--- config.mk ---
export PLATFORM = ihp-sg13g2
export DESIGN_NAME = phase_delta_slewer
export DESIGN_NICKNAME = d
export VERILOG_FILES = /design/src/rtl/phase_pkg.sv /design/src/rtl/phase_slew_step.sv /design/src/rtl/phase_delta_slewer.sv
export SDC_FILE = /design/constraint.sdc
export NUM_CORES = 1
export LEC_CHECK = 0
export BUFFER_PORTS_ARGS = -buffer_cell sg13g2_buf_2
export CAP_MARGIN = 0
export CORE_ASPECT_RATIO = 1.75
export CORE_MARGIN = 20
export CORE_UTILIZATION = 35
export CTS_BUF_LIST = sg13g2_buf_2 sg13g2_buf_4 sg13g2_buf_8
export DETAILED_ROUTE_END_ITERATION = 10
export PLACE_DENSITY = 0.57
export SLEW_MARGIN = 20
export SYNTH_ARGS = -nofsm -noshare
export SYNTH_HDL_FRONTEND = slang
export SYNTH_SLANG_ARGS = --single-unit
export TNS_END_PERCENT = 30
--- constraint.sdc ---
create_clock -name i_clk -period 8.57 [get_ports i_clk]
set_input_delay 0.857 -clock i_clk [delete_from_list [all_inputs] [get_ports i_clk]]
set_output_delay 0.857 -clock i_clk [all_outputs]
set_load 0.05 [all_outputs]
--- src/rtl/phase_pkg.sv ---
// Shared widths and FSM state encoding for the phase-delta slewer.
package phase_pkg;
  localparam int PHASE_W = 32;
  localparam int SHIFT_W = 5;

  typedef enum logic {
    IDLE = 1'b0,
    SLEW = 1'b1
  } state_t;
endpackage

--- src/rtl/phase_slew_step.sv ---
// Combinational exponential slew step: moves i_current toward i_target by
// (|diff| >> shift), never less than 1, landing exactly on the target.
module phase_slew_step #(
  parameter int PHASE_W = phase_pkg::PHASE_W,
  parameter int SHIFT_W = phase_pkg::SHIFT_W
) (
  input  logic [PHASE_W-1:0] i_current,
  input  logic [PHASE_W-1:0] i_target,
  input  logic [SHIFT_W-1:0] i_shift,
  output logic [PHASE_W-1:0] o_next,
  output logic               o_done
);
  logic [PHASE_W:0]   w_sub;
  logic               w_desc;
  logic [PHASE_W-1:0] w_mag;
  logic [PHASE_W-1:0] w_shifted;
  logic [PHASE_W-1:0] w_step;
  logic [PHASE_W-1:0] w_one;

  assign w_one = {{(PHASE_W-1){1'b0}}, 1'b1};

  // Extra MSB is the borrow: set means target is below current (descend).
  assign w_sub     = {1'b0, i_target} - {1'b0, i_current};
  assign w_desc    = w_sub[PHASE_W];
  assign w_mag     = w_desc ? (i_current - i_target) : w_sub[PHASE_W-1:0];
  assign w_shifted = w_mag >> i_shift;
  assign w_step    = ((32'(i_shift) >= 32'(PHASE_W)) || (w_shifted == '0)) ? w_one : w_shifted;

  assign o_done = (w_mag <= w_step);
  assign o_next = o_done ? i_target :
                  (w_desc ? (i_current - w_step) : (i_current + w_step));
endmodule

--- src/rtl/phase_delta_slewer.sv ---
// Phase-delta producer: jumps or glides toward an accepted target on frame ticks.
// Optional PHASE_SLEW_RETARGET_EN lets a new target be accepted during a glide.
module phase_delta_slewer #(
  parameter int PHASE_W = phase_pkg::PHASE_W,
  parameter int SHIFT_W = phase_pkg::SHIFT_W
) (
  input  logic               i_clk,
  input  logic               i_rst,
  input  logic [PHASE_W-1:0] i_target,
  input  logic               i_target_valid,
  output logic               o_target_ready,
  input  logic [SHIFT_W-1:0] i_slew_shift,
  input  logic               i_tick,
  output logic [PHASE_W-1:0] o_phase_delta,
  output logic               o_phase_delta_valid,
  output logic               o_busy
);
  import phase_pkg::*;

  state_t             r_state;
  logic [PHASE_W-1:0] r_delta;
  logic               r_valid;
  logic [PHASE_W-1:0] r_target;
  logic [SHIFT_W-1:0] r_shift;

  state_t             w_state_nxt;
  logic [PHASE_W-1:0] w_delta_nxt;
  logic               w_valid_nxt;
  logic [PHASE_W-1:0] w_target_nxt;
  logic [SHIFT_W-1:0] w_shift_nxt;
  logic [PHASE_W-1:0] w_step_next;
  logic               w_step_done;
  logic               w_accept;

  phase_slew_step #(.PHASE_W(PHASE_W), .SHIFT_W(SHIFT_W)) u_step (
    .i_current (r_delta),
    .i_target  (r_target),
    .i_shift   (r_shift),
    .o_next    (w_step_next),
    .o_done    (w_step_done)
  );

`ifdef PHASE_SLEW_RETARGET_EN
  assign o_target_ready = !i_rst;
`else
  assign o_target_ready = (r_state == IDLE) && !i_rst;
`endif

  assign w_accept            = i_target_valid && o_target_ready;
  assign o_phase_delta       = r_delta;
  assign o_phase_delta_valid = r_valid;
  assign o_busy              = (r_state == SLEW);

  always_comb begin
    w_state_nxt  = r_state;
    w_delta_nxt  = r_delta;
    w_valid_nxt  = 1'b0;
    w_target_nxt = r_target;
    w_shift_nxt  = r_shift;
    case (r_state)
      IDLE: begin
        if (w_accept) begin
          if (i_slew_shift == '0) begin
            w_delta_nxt = i_target;
            w_valid_nxt = 1'b1;
          end else begin
            w_target_nxt = i_target;
            w_shift_nxt  = i_slew_shift;
            w_state_nxt  = SLEW;
          end
        end
      end
      SLEW: begin
        if (i_tick) begin
          w_delta_nxt = w_step_next;
          w_valid_nxt = 1'b1;
          if (w_step_done) w_state_nxt = IDLE;
        end
`ifdef PHASE_SLEW_RETARGET_EN
        // New target takes effect from the next tick; a zero shift jumps now.
        if (w_accept) begin
          w_target_nxt = i_target;
          w_shift_nxt  = i_slew_shift;
          if (i_slew_shift == '0) begin
            w_delta_nxt = i_target;
            w_valid_nxt = 1'b1;
            w_state_nxt = IDLE;
          end else begin
            w_state_nxt = SLEW;
          end
        end
`endif
      end
      default: w_state_nxt = IDLE;
    endcase
  end

  always_ff @(posedge i_clk) begin
    if (i_rst) begin
      r_state  <= IDLE;
      r_delta  <= '0;
      r_valid  <= 1'b0;
      r_target <= '0;
      r_shift  <= '0;
    end else begin
      r_state  <= w_state_nxt;
      r_delta  <= w_delta_nxt;
      r_valid  <= w_valid_nxt;
      r_target <= w_target_nxt;
      r_shift  <= w_shift_nxt;
    end
  end
endmodule
==> impl_metrics.toml, run 1 <==
[clock_network]
path_clk_slew_ps = 30
cts.sinks = 71
clk_latency_ps = 260
cts_setup_buffers = 0
cts_hold_buf = 0
ctsLongestPathBuffers = 3
cts_tree = "built"
root_buffer = "buf_8"
ctsResizeCount = 0
h-tree-depth = 4
cts_buffers = 25

[global_routing]
antenna_found_initial = 0
grt_pass1_wl_um = 150000
grt_pass1_vias = 19532
grt_max_degree = 9
grt-ovfl-total = 0
grt.total_usage_pct = 11.8

[worst_hold_path]
hp-start = "o_phase_delta[13]"
hp-class = "reg2reg"
holdPathStages = 2
min_to = "o_phase_delta[13]"

[sta]
hold_violations = 0
drv_fanout = 0
slew_headroom_pct = 63.8
min_period_over_period_pct = 93.2
skew_ps = 3.77
rsz0062_at_grt = "false"
fin_crit_ps = 7980
worst-slew-pin-transition_ps = 907
slew_viol_final = 0
setup_viol = 0
fmax_mhz = 125
fin_setup_tns_ps = 0

[critical_path]
rr_worst_depth = 34
required_ps = 8710
setup.worst_path.class = "reg2reg"
crit_path_max_incr_delay_ps = 520
crit_fanout = 8
cp_slowest_cell = "nand3_1"
critPathMostFrequentCell = "a221oi_1"
rr_startpoint = "o_phase_delta[13]"
regToRegSetupSlack_ps = 590
crit_path_start = "o_phase_delta[13]"
r2r-end = "o_phase_delta[31]"
crit_arrival_ps = 8130
cp-start-kind = "register"
crit_path_end_kind = "register"

[floorplan]
boundaryPins = 76
die-area_sq_um = 114000
core-area_sq_um = 86100
die_w_um = 264
start_util_pct = 35.6
num_tap_cells = 0
die_y_um = 431
core.rowCount = 102

[synth]
synthXorXnorAreaFrac_pct = 7.34
yosysSeqAreaShare_pct = 11.4
yosys.area_share.simple_pct = 37.9
synthMuxAreaShare_pct = 5.21
synth-compound-area-share_pct = 24.4
postSynthCellCount = 2779
synth_comb_area_leader = "simple AND/OR/NAND/NOR gates"
synthFlopType = "dfrbpq_1"
synth.largest_area_cell = "dfrbpq_1"
syn_avg_cell_area_sq_um = 11.0
ys_types = 40
syn-cell-area_sq_um = 30600
synth_top_cell_area_share_pct = 11.4
synth_seq_cells = 71
ys_warn_count = 1
post-synth-top-count-cell = "nand2_1"
synth_common_cells = "353 x nand2_1, 256 x a21oi_1, 236 x nor2_1, 222 x buf_1, 204 x o21ai_1"
synth_area_leaders = "dfrbpq_1 11%, nand2_1 8.4%, a21oi_1 7.6%, o21ai_1 6.0%, nor2_1 5.6%"

[pwr]
p_per_area_nw_per_um2 = 117
ir_worst_vdd_v = 0.00263
p_leak_uw = 3.54

[final_layout]
areaGrowthSynthToFinish_pct = -1.08
fin_cells = 2788
fin_nets = 2824
drive_gt1_share_pct = 4.91
diodes = 0
final_util_pct = 35.2

[detailed_routing]
postRouteAntennaNets = 0
dr_wl_metal3_um = 35600
drt_pass1_iterations = 6
drt-metal2-wl_um = 46300
wl_per_cell_um = 37.6
finalWirelength_um = 105000
drcViolationCount = 0
first_iter_violations = 2367
wl_metal4_um = 22800
vias = 21608
avgViaCountPerCell = 7.75

[status]
outcome = "completed"

[placement]
io_buffers = 75
dp.cells = 2756
gp_congestion = 0.825
dp_hpwl_um = 90200

[run]
max-cap-violations = 0
[cells by family after synthesis]
family / count (synthesis)
multiplexers: 78
flip-flops: 71
AND/OR/NAND/NOR: 1292
buffers and inverters: 471
other: 1
XOR/XNOR: 155
AO/OA/AOI/OAI: 711
[worst max-delay path by stage]
stage	depth (start not counted)	to
floorplan	44	o_phase_delta[31]
global placement	34	o_phase_delta[31]
detailed placement	35	o_phase_delta[31]
CTS	35	o_phase_delta[31]
global route	35	o_phase_delta[31]
finish	34	o_phase_delta[31]
[stage by stage]
| stage | area (sq um) | hold WS, ps | setup slack (ps) | power [uW] |
|---|---|---|---|---|
| floorplan | 31100 | 348 | 3100 | 2500 |
| global placement | 29700 | 315 | 877 | 3100 |
| detailed placement | 29700 | 343 | 811 | 3110 |
| CTS | 30300 | 350 | 762 | 3460 |
| global route | 30300 | 372 | 188 | 3750 |
| finish | 30300 | 347 | 586 | 3560 |
[cell usage in the layout, fill, tap and decap left out, types with 77 or more instances in the layout]
| cell | count |
|---|---|
| a21oi_1 | 256 |
| nor3_1 | 88 |
| nand3_1 | 116 |
| inv_1 | 77 |
| nand2_1 | 353 |
| nor2_1 | 236 |
| o21ai_1 | 204 |
| a221oi_1 | 116 |
| xnor2_1 | 111 |
| buf_1 | 232 |
[worst max-delay path: cells and delay by family, from the launching register on]
kind / cells / cell delay [ps]
AND/OR/NAND/NOR: 13 / 3090
buffers and inverters: 2 / 370
XOR/XNOR: 2 / 640
AO/OA/AOI/OAI: 17 / 3570
flip-flops: 1 / 220
[sequential cells by signal (all words and copies together), names as in the netlist]
| name | flops |
|---|---|
| o_phase_delta | 32 |
| r_target | 32 |
| o_busy | 1 |
| r_shift | 5 |
| o_phase_delta_valid | 1 |
[metal layers]
metal	track usage [%]	vias up	share of wire (%)
Metal3	13.7	1804	34
Metal2	29.7	10000	44
Metal4	6.16	125	22
Metal5	0	-	0.31
Metal1	-	9679	-
[power breakdown]
| group | internal, uW | switching (uW) |
|---|---|---|
| Clock | 216 | 118 |
| Combinational | 936 | 1800 |
| Sequential | 471 | 17.6 |
| Total | 1620 | 1930 |
[layout make-up]
class                      count  area, sq um
sequential                    71         3480
inverter                      70          381
fill                        5983        55700
clock inverter                 7         38.1
timing repair buffer         308         2370
clock buffer                  25          590
multi-input combinational   2236        22900
tie                           71          515
Note: power is estimated with default switching activity, not from simulation.
==> inputs of run 2 (changes only) <==
clock period = 8.5 ns   (was 8.57 ns; I/O delays follow)
==> run 2 against run 1 <==
  * Sequential power increased by 0.8%
  * First-iteration DRC count increased by 12%
  * Clock power increased by 1%
  * Critical path depth increased by 2
  * Total power increased by 1.2%
  * Hold slack improved by 0.93 ps
  * Global-route usage increased by 0.11 points
  * Design area unchanged
  * Worst setup slack got worse by 160 ps
  * Clock-buffer cell count unchanged
  * Sequential cell count unchanged
  * Critical path type unchanged
  * Critical endpoint unchanged
  * Highest routed layer unchanged
==> impl_metrics.toml, run 2 (synthesized netlist as in run 1, its figures left out) <==
[global_routing]
grt_pass1_vias = 19726
grt.total_usage_pct = 11.9
grt-ovfl-total = 0
antenna_found_initial = 0
grt_max_degree = 9
grt_pass1_wl_um = 151000

[sta]
hold_violations = 0
timing.hold.ws_ps = 348
skew_ps = 7.81
finalWorstSetupSlack_ps = 429
fin_setup_tns_ps = 0
worst-slew-pin-transition_ps = 701
slew_viol_final = 0
rsz0062_at_grt = "false"
fin_crit_ps = 8070
slew_headroom_pct = 72.1
fmax_mhz = 124
min_period_over_period_pct = 95.0
drv_fanout = 0
setup_viol = 0

[run]
max-cap-violations = 0

[detailed_routing]
first_iter_violations = 2648
drt_pass1_iterations = 6
avgViaCountPerCell = 7.88
drcViolationCount = 0
postRouteAntennaNets = 0
vias = 21927
finalWirelength_um = 106000
wl_per_cell_um = 38.0

[critical_path]
crit_path_start = "r_target[14]"
required_ps = 8650
crit_arrival_ps = 8220
crit_path_end_kind = "register"
critPathMostFrequentCell = "a221oi_1"
setup.worst_path.class = "reg2reg"
crit_path_max_incr_delay_ps = 480
cp_slowest_cell = "a221oi_1"
crit_fanout = 8
rr_startpoint = "r_target[14]"
cp-start-kind = "register"

[final_layout]
mostFrequentLayoutCells = "353 x nand2_1, 256 x a21oi_1, 236 x nor2_1"
fin_nets = 2819
diodes = 0
final_common_cell = "nand2_1"
areaGrowthSynthToFinish_pct = -1.08
drive_gt1_share_pct = 5.35

[status]
outcome = "completed"

[clock_network]
h-tree-depth = 4
path_clk_slew_ps = 30
cts_hold_buf = 0
cts_tree = "built"
ctsLongestPathBuffers = 3
cts.sinks = 71
root_buffer = "buf_8"
cts_buffers = 25
clk_latency_ps = 260

[floorplan]
start_util_pct = 35.6
die_y_um = 431
num_tap_cells = 0
die-area_sq_um = 114000
core.rowCount = 102
core-area_sq_um = 86100
die_w_um = 264
boundaryPins = 76

[worst_hold_path]
hp-class = "reg2reg"
hp-start = "o_phase_delta[1]"

[placement]
gp_congestion = 0.786
dp_hpwl_um = 91200
io_buffers = 75
pre_cts_ws_ps = 577

[pwr]
p_leak_uw = 3.54
ir_worst_vdd_v = 0.00273
p_per_area_nw_per_um2 = 119
-- run 2: cell count changes in the layout (fill, tap and decap cells not counted) --
cell    delta
nor4_1     -1
buf_2     +10
buf_4      +1
nor4_2     +1
buf_1     -16
-- run 2: worst paths after layout --
kind / endpoint / cells past startpoint / slack, ps
worst max-delay path: o_phase_delta[31] / 36 / 430
worst min-delay path: o_phase_delta[1] / 2 / 350
worst min register to register: o_phase_delta[1] / 2 / 350
worst max register to register: o_phase_delta[31] / 36 / 430
-- run 2: what timing repair did --
action,CTS,global route
setup buffers,0,5
gates resized for setup,0,1
hold endpoints to repair,0,0
endpoints found under the setup margin,0,3
-- run 2: worst max-delay path, delay by kind of cell (launching register included) --
family                    cells  cell delay (ps)
xor gates and xnor gates      2              770
and+or+nand+nor              11             2160
buffers and inverters         4              860
DFF                           1              230
AOI/OAI and AO/OA            19             3910
-- run 2: metal layers --
| metal | track usage [%] | routed length, um | vias up |
|---|---|---|---|
| Metal5 | 0 | 233 | - |
| Metal1 | - | - | 9697 |
| Metal3 | 13.9 | 36200 | 1864 |
| Metal4 | 6.11 | 23300 | 94 |
| Metal2 | 30.0 | 46000 | 10272 |
-- run 2: power by group --
group / internal (uW) / total, uW / switching [uW]
Combinational: 948 / 2760 / 1820
Sequential: 475 / 493 / 18.4
Clock: 218 / 342 / 121
-- run 2: layout make-up --
type	count	area [sq um]
clock buffer	25	590
clock inverter	7	38.1
tie	71	515
inverter	70	381
timing repair buffer	303	2360
multi-input combinational	2236	22900
sequential	71	3480
fill	5986	55700
-- run 2: stage by stage --
stage / cells / utilization [%] / area [sq um] / power, uW
final: 2783 / 35.2 / 30300 / 3600
after global routing: 2783 / 35.2 / 30300 / 3790
after CTS: 2778 / 35.2 / 30300 / 3490
after detailed placement: 2746 / 34.4 / 29600 / 3140
after global placement: 2746 / 34.4 / 29600 / 3120
after floorplan: 2849 / - / 31100 / 2520
==> inputs of run 3 (changes only) <==
PLACE_DENSITY = not set   (was 0.57)
==> run 3 against run 2 <==
  * Critical path depth unchanged
  * Die area unchanged
  * Sequential power about the same
  * Hold slack worse by 33 ps
  * Combinational power hardly changed
  * First-iteration DRC count fell by 9.6%
  * Largest cell class unchanged
  * Global-route usage shrank 0.54 points
  * Clock skew down 0.57 ps
  * Clock power shrank 1%
==> impl_metrics.toml, run 3 (synthesized netlist as in run 1, its figures left out) <==
[status]
outcome = "completed"

[floorplan]
die_w_um = 264
die_y_um = 431
boundaryPins = 76
die-area_sq_um = 114000
num_tap_cells = 0
start_util_pct = 35.6
core.rowCount = 102
core-area_sq_um = 86100

[clock_network]
cts.sinks = 71
h-tree-depth = 4
path_clk_slew_ps = 30
cts_hold_buf = 0
ctsLongestPathBuffers = 3
clk_latency_ps = 260
ctsResizeCount = 0
cts_tree = "built"
cts_setup_buffers = 0
root_buffer = "buf_8"
cts_buffers = 25

[worst_hold_path]
hp-class = "reg2reg"

[placement]
dp_hpwl_um = 86200
gp_congestion = 0.670
io_buffers = 75

[detailed_routing]
highest_layer = "Metal5"
vias = 21842
wl_metal4_um = 23900
dr_wl_metal3_um = 33200
finalWirelength_um = 101000
wl_per_cell_um = 36.2
avgViaCountPerCell = 7.85
drcViolationCount = 0
first_iter_violations = 2393
postRouteAntennaNets = 0
drt-metal2-wl_um = 43400
drt_pass1_iterations = 5

[critical_path]
crit_arrival_ps = 7960
required_ps = 8640
regToRegSetupSlack_ps = 680
critPathMostFrequentCell = "a221oi_1"
rr_startpoint = "r_target[14]"
r2r-end = "o_phase_delta[31]"
crit_path_end_kind = "register"
crit_fanout = 8
cp_slowest_cell = "a221oi_1"
setup.worst_path.class = "reg2reg"
crit_path_max_incr_delay_ps = 510
cp-start-kind = "register"
rr_worst_depth = 36
crit_path_start = "r_target[14]"
crit_path_end = "o_phase_delta[31]"

[final_layout]
mostFrequentLayoutCells = "353 x nand2_1, 256 x a21oi_1, 236 x nor2_1"
fill_cells = 5991
areaGrowthSynthToFinish_pct = -1.19
fin_nets = 2819
diodes = 0
seq_area_sq_um = 3480
multi_input_area_sq_um = 22900
final_common_cell = "nand2_1"
drive_gt1_share_pct = 4.99

[pwr]
p_per_area_nw_per_um2 = 118
p_total_uw = 3560
ir_worst_vdd_v = 0.00388
p_leak_uw = 3.54

[sta]
setup_viol = 0
skew_ps = 7.25
fin_crit_ps = 7820
hold_violations = 0
rsz0062_at_grt = "false"
worst-slew-pin-transition_ps = 825
fmax_mhz = 128
slew_viol_final = 0
drv_fanout = 0
slew_headroom_pct = 67.1
min_period_over_period_pct = 92.0
timing.hold.ws_ps = 314
fin_setup_tns_ps = 0

[run]
max-cap-violations = 0

[global_routing]
grt-ovfl-total = 0
grt_pass1_vias = 19423
grt_pass1_wl_um = 145000
grt_max_degree = 9
grt.total_usage_pct = 11.4
antenna_found_initial = 0
==> run 3: through the flow <==
step                      utilization (%)  cell area, sq um  setup WS, ps  cells
final                                35.2             30300           677   2783
after global routing                 35.2             30300           172   2783
after CTS                            35.2             30300           947   2783
after detailed placement             34.5             29600           955   2751
after global placement               34.5             29600          1140   2751
after floorplan                         -             31100          3030   2849
==> run 3: critical path: cells and delay by family (launching register included) <==
| family | cells | cell delay (ps) |
|---|---|---|
| XOR/XNOR | 1 | 380 |
| flip-flops | 1 | 220 |
| AND/OR/NAND/NOR | 13 | 2740 |
| buffers and inverters | 4 | 850 |
| AO/OA/AOI/OAI | 18 | 3500 |
==> run 3: how the worst min path moves through the flow <==
stage	startpoint	end	slack, ps	cells after the start
after floorplan	r_target[14]	r_target[14]	350	3
after global placement	r_target[12]	r_target[12]	300	2
after detailed placement	r_target[12]	r_target[12]	300	2
after CTS	r_target[12]	r_target[12]	310	2
after global routing	r_target[12]	r_target[12]	330	2
final	r_target[12]	r_target[12]	310	2
==> run 3: cell type report <==
| type | instances | share of cell area (%) |
|---|---|---|
| Sequential cell | 71 | 11.5 |
| Clock inverter | 7 | 0.126 |
| Multi-Input combinational cell | 2236 | 75.7 |
| Clock buffer | 25 | 1.95 |
| Inverter | 70 | 1.26 |
| Timing Repair Buffer | 303 | 7.73 |
| Tie cell | 71 | 1.70 |
==> run 3: power breakdown <==
part / internal (uW) / total (uW) / switching (uW)
logic: 942 / 2730 / 1790
clock network: 218 / 337 / 116
registers: 475 / 493 / 17.7
==> run 3: routing by layer <==
layer	global-route usage, %	up-vias
Metal4	6.13	112
Metal5	0	-
Metal1	-	9687
Metal3	12.8	2041
Metal2	29.0	10002
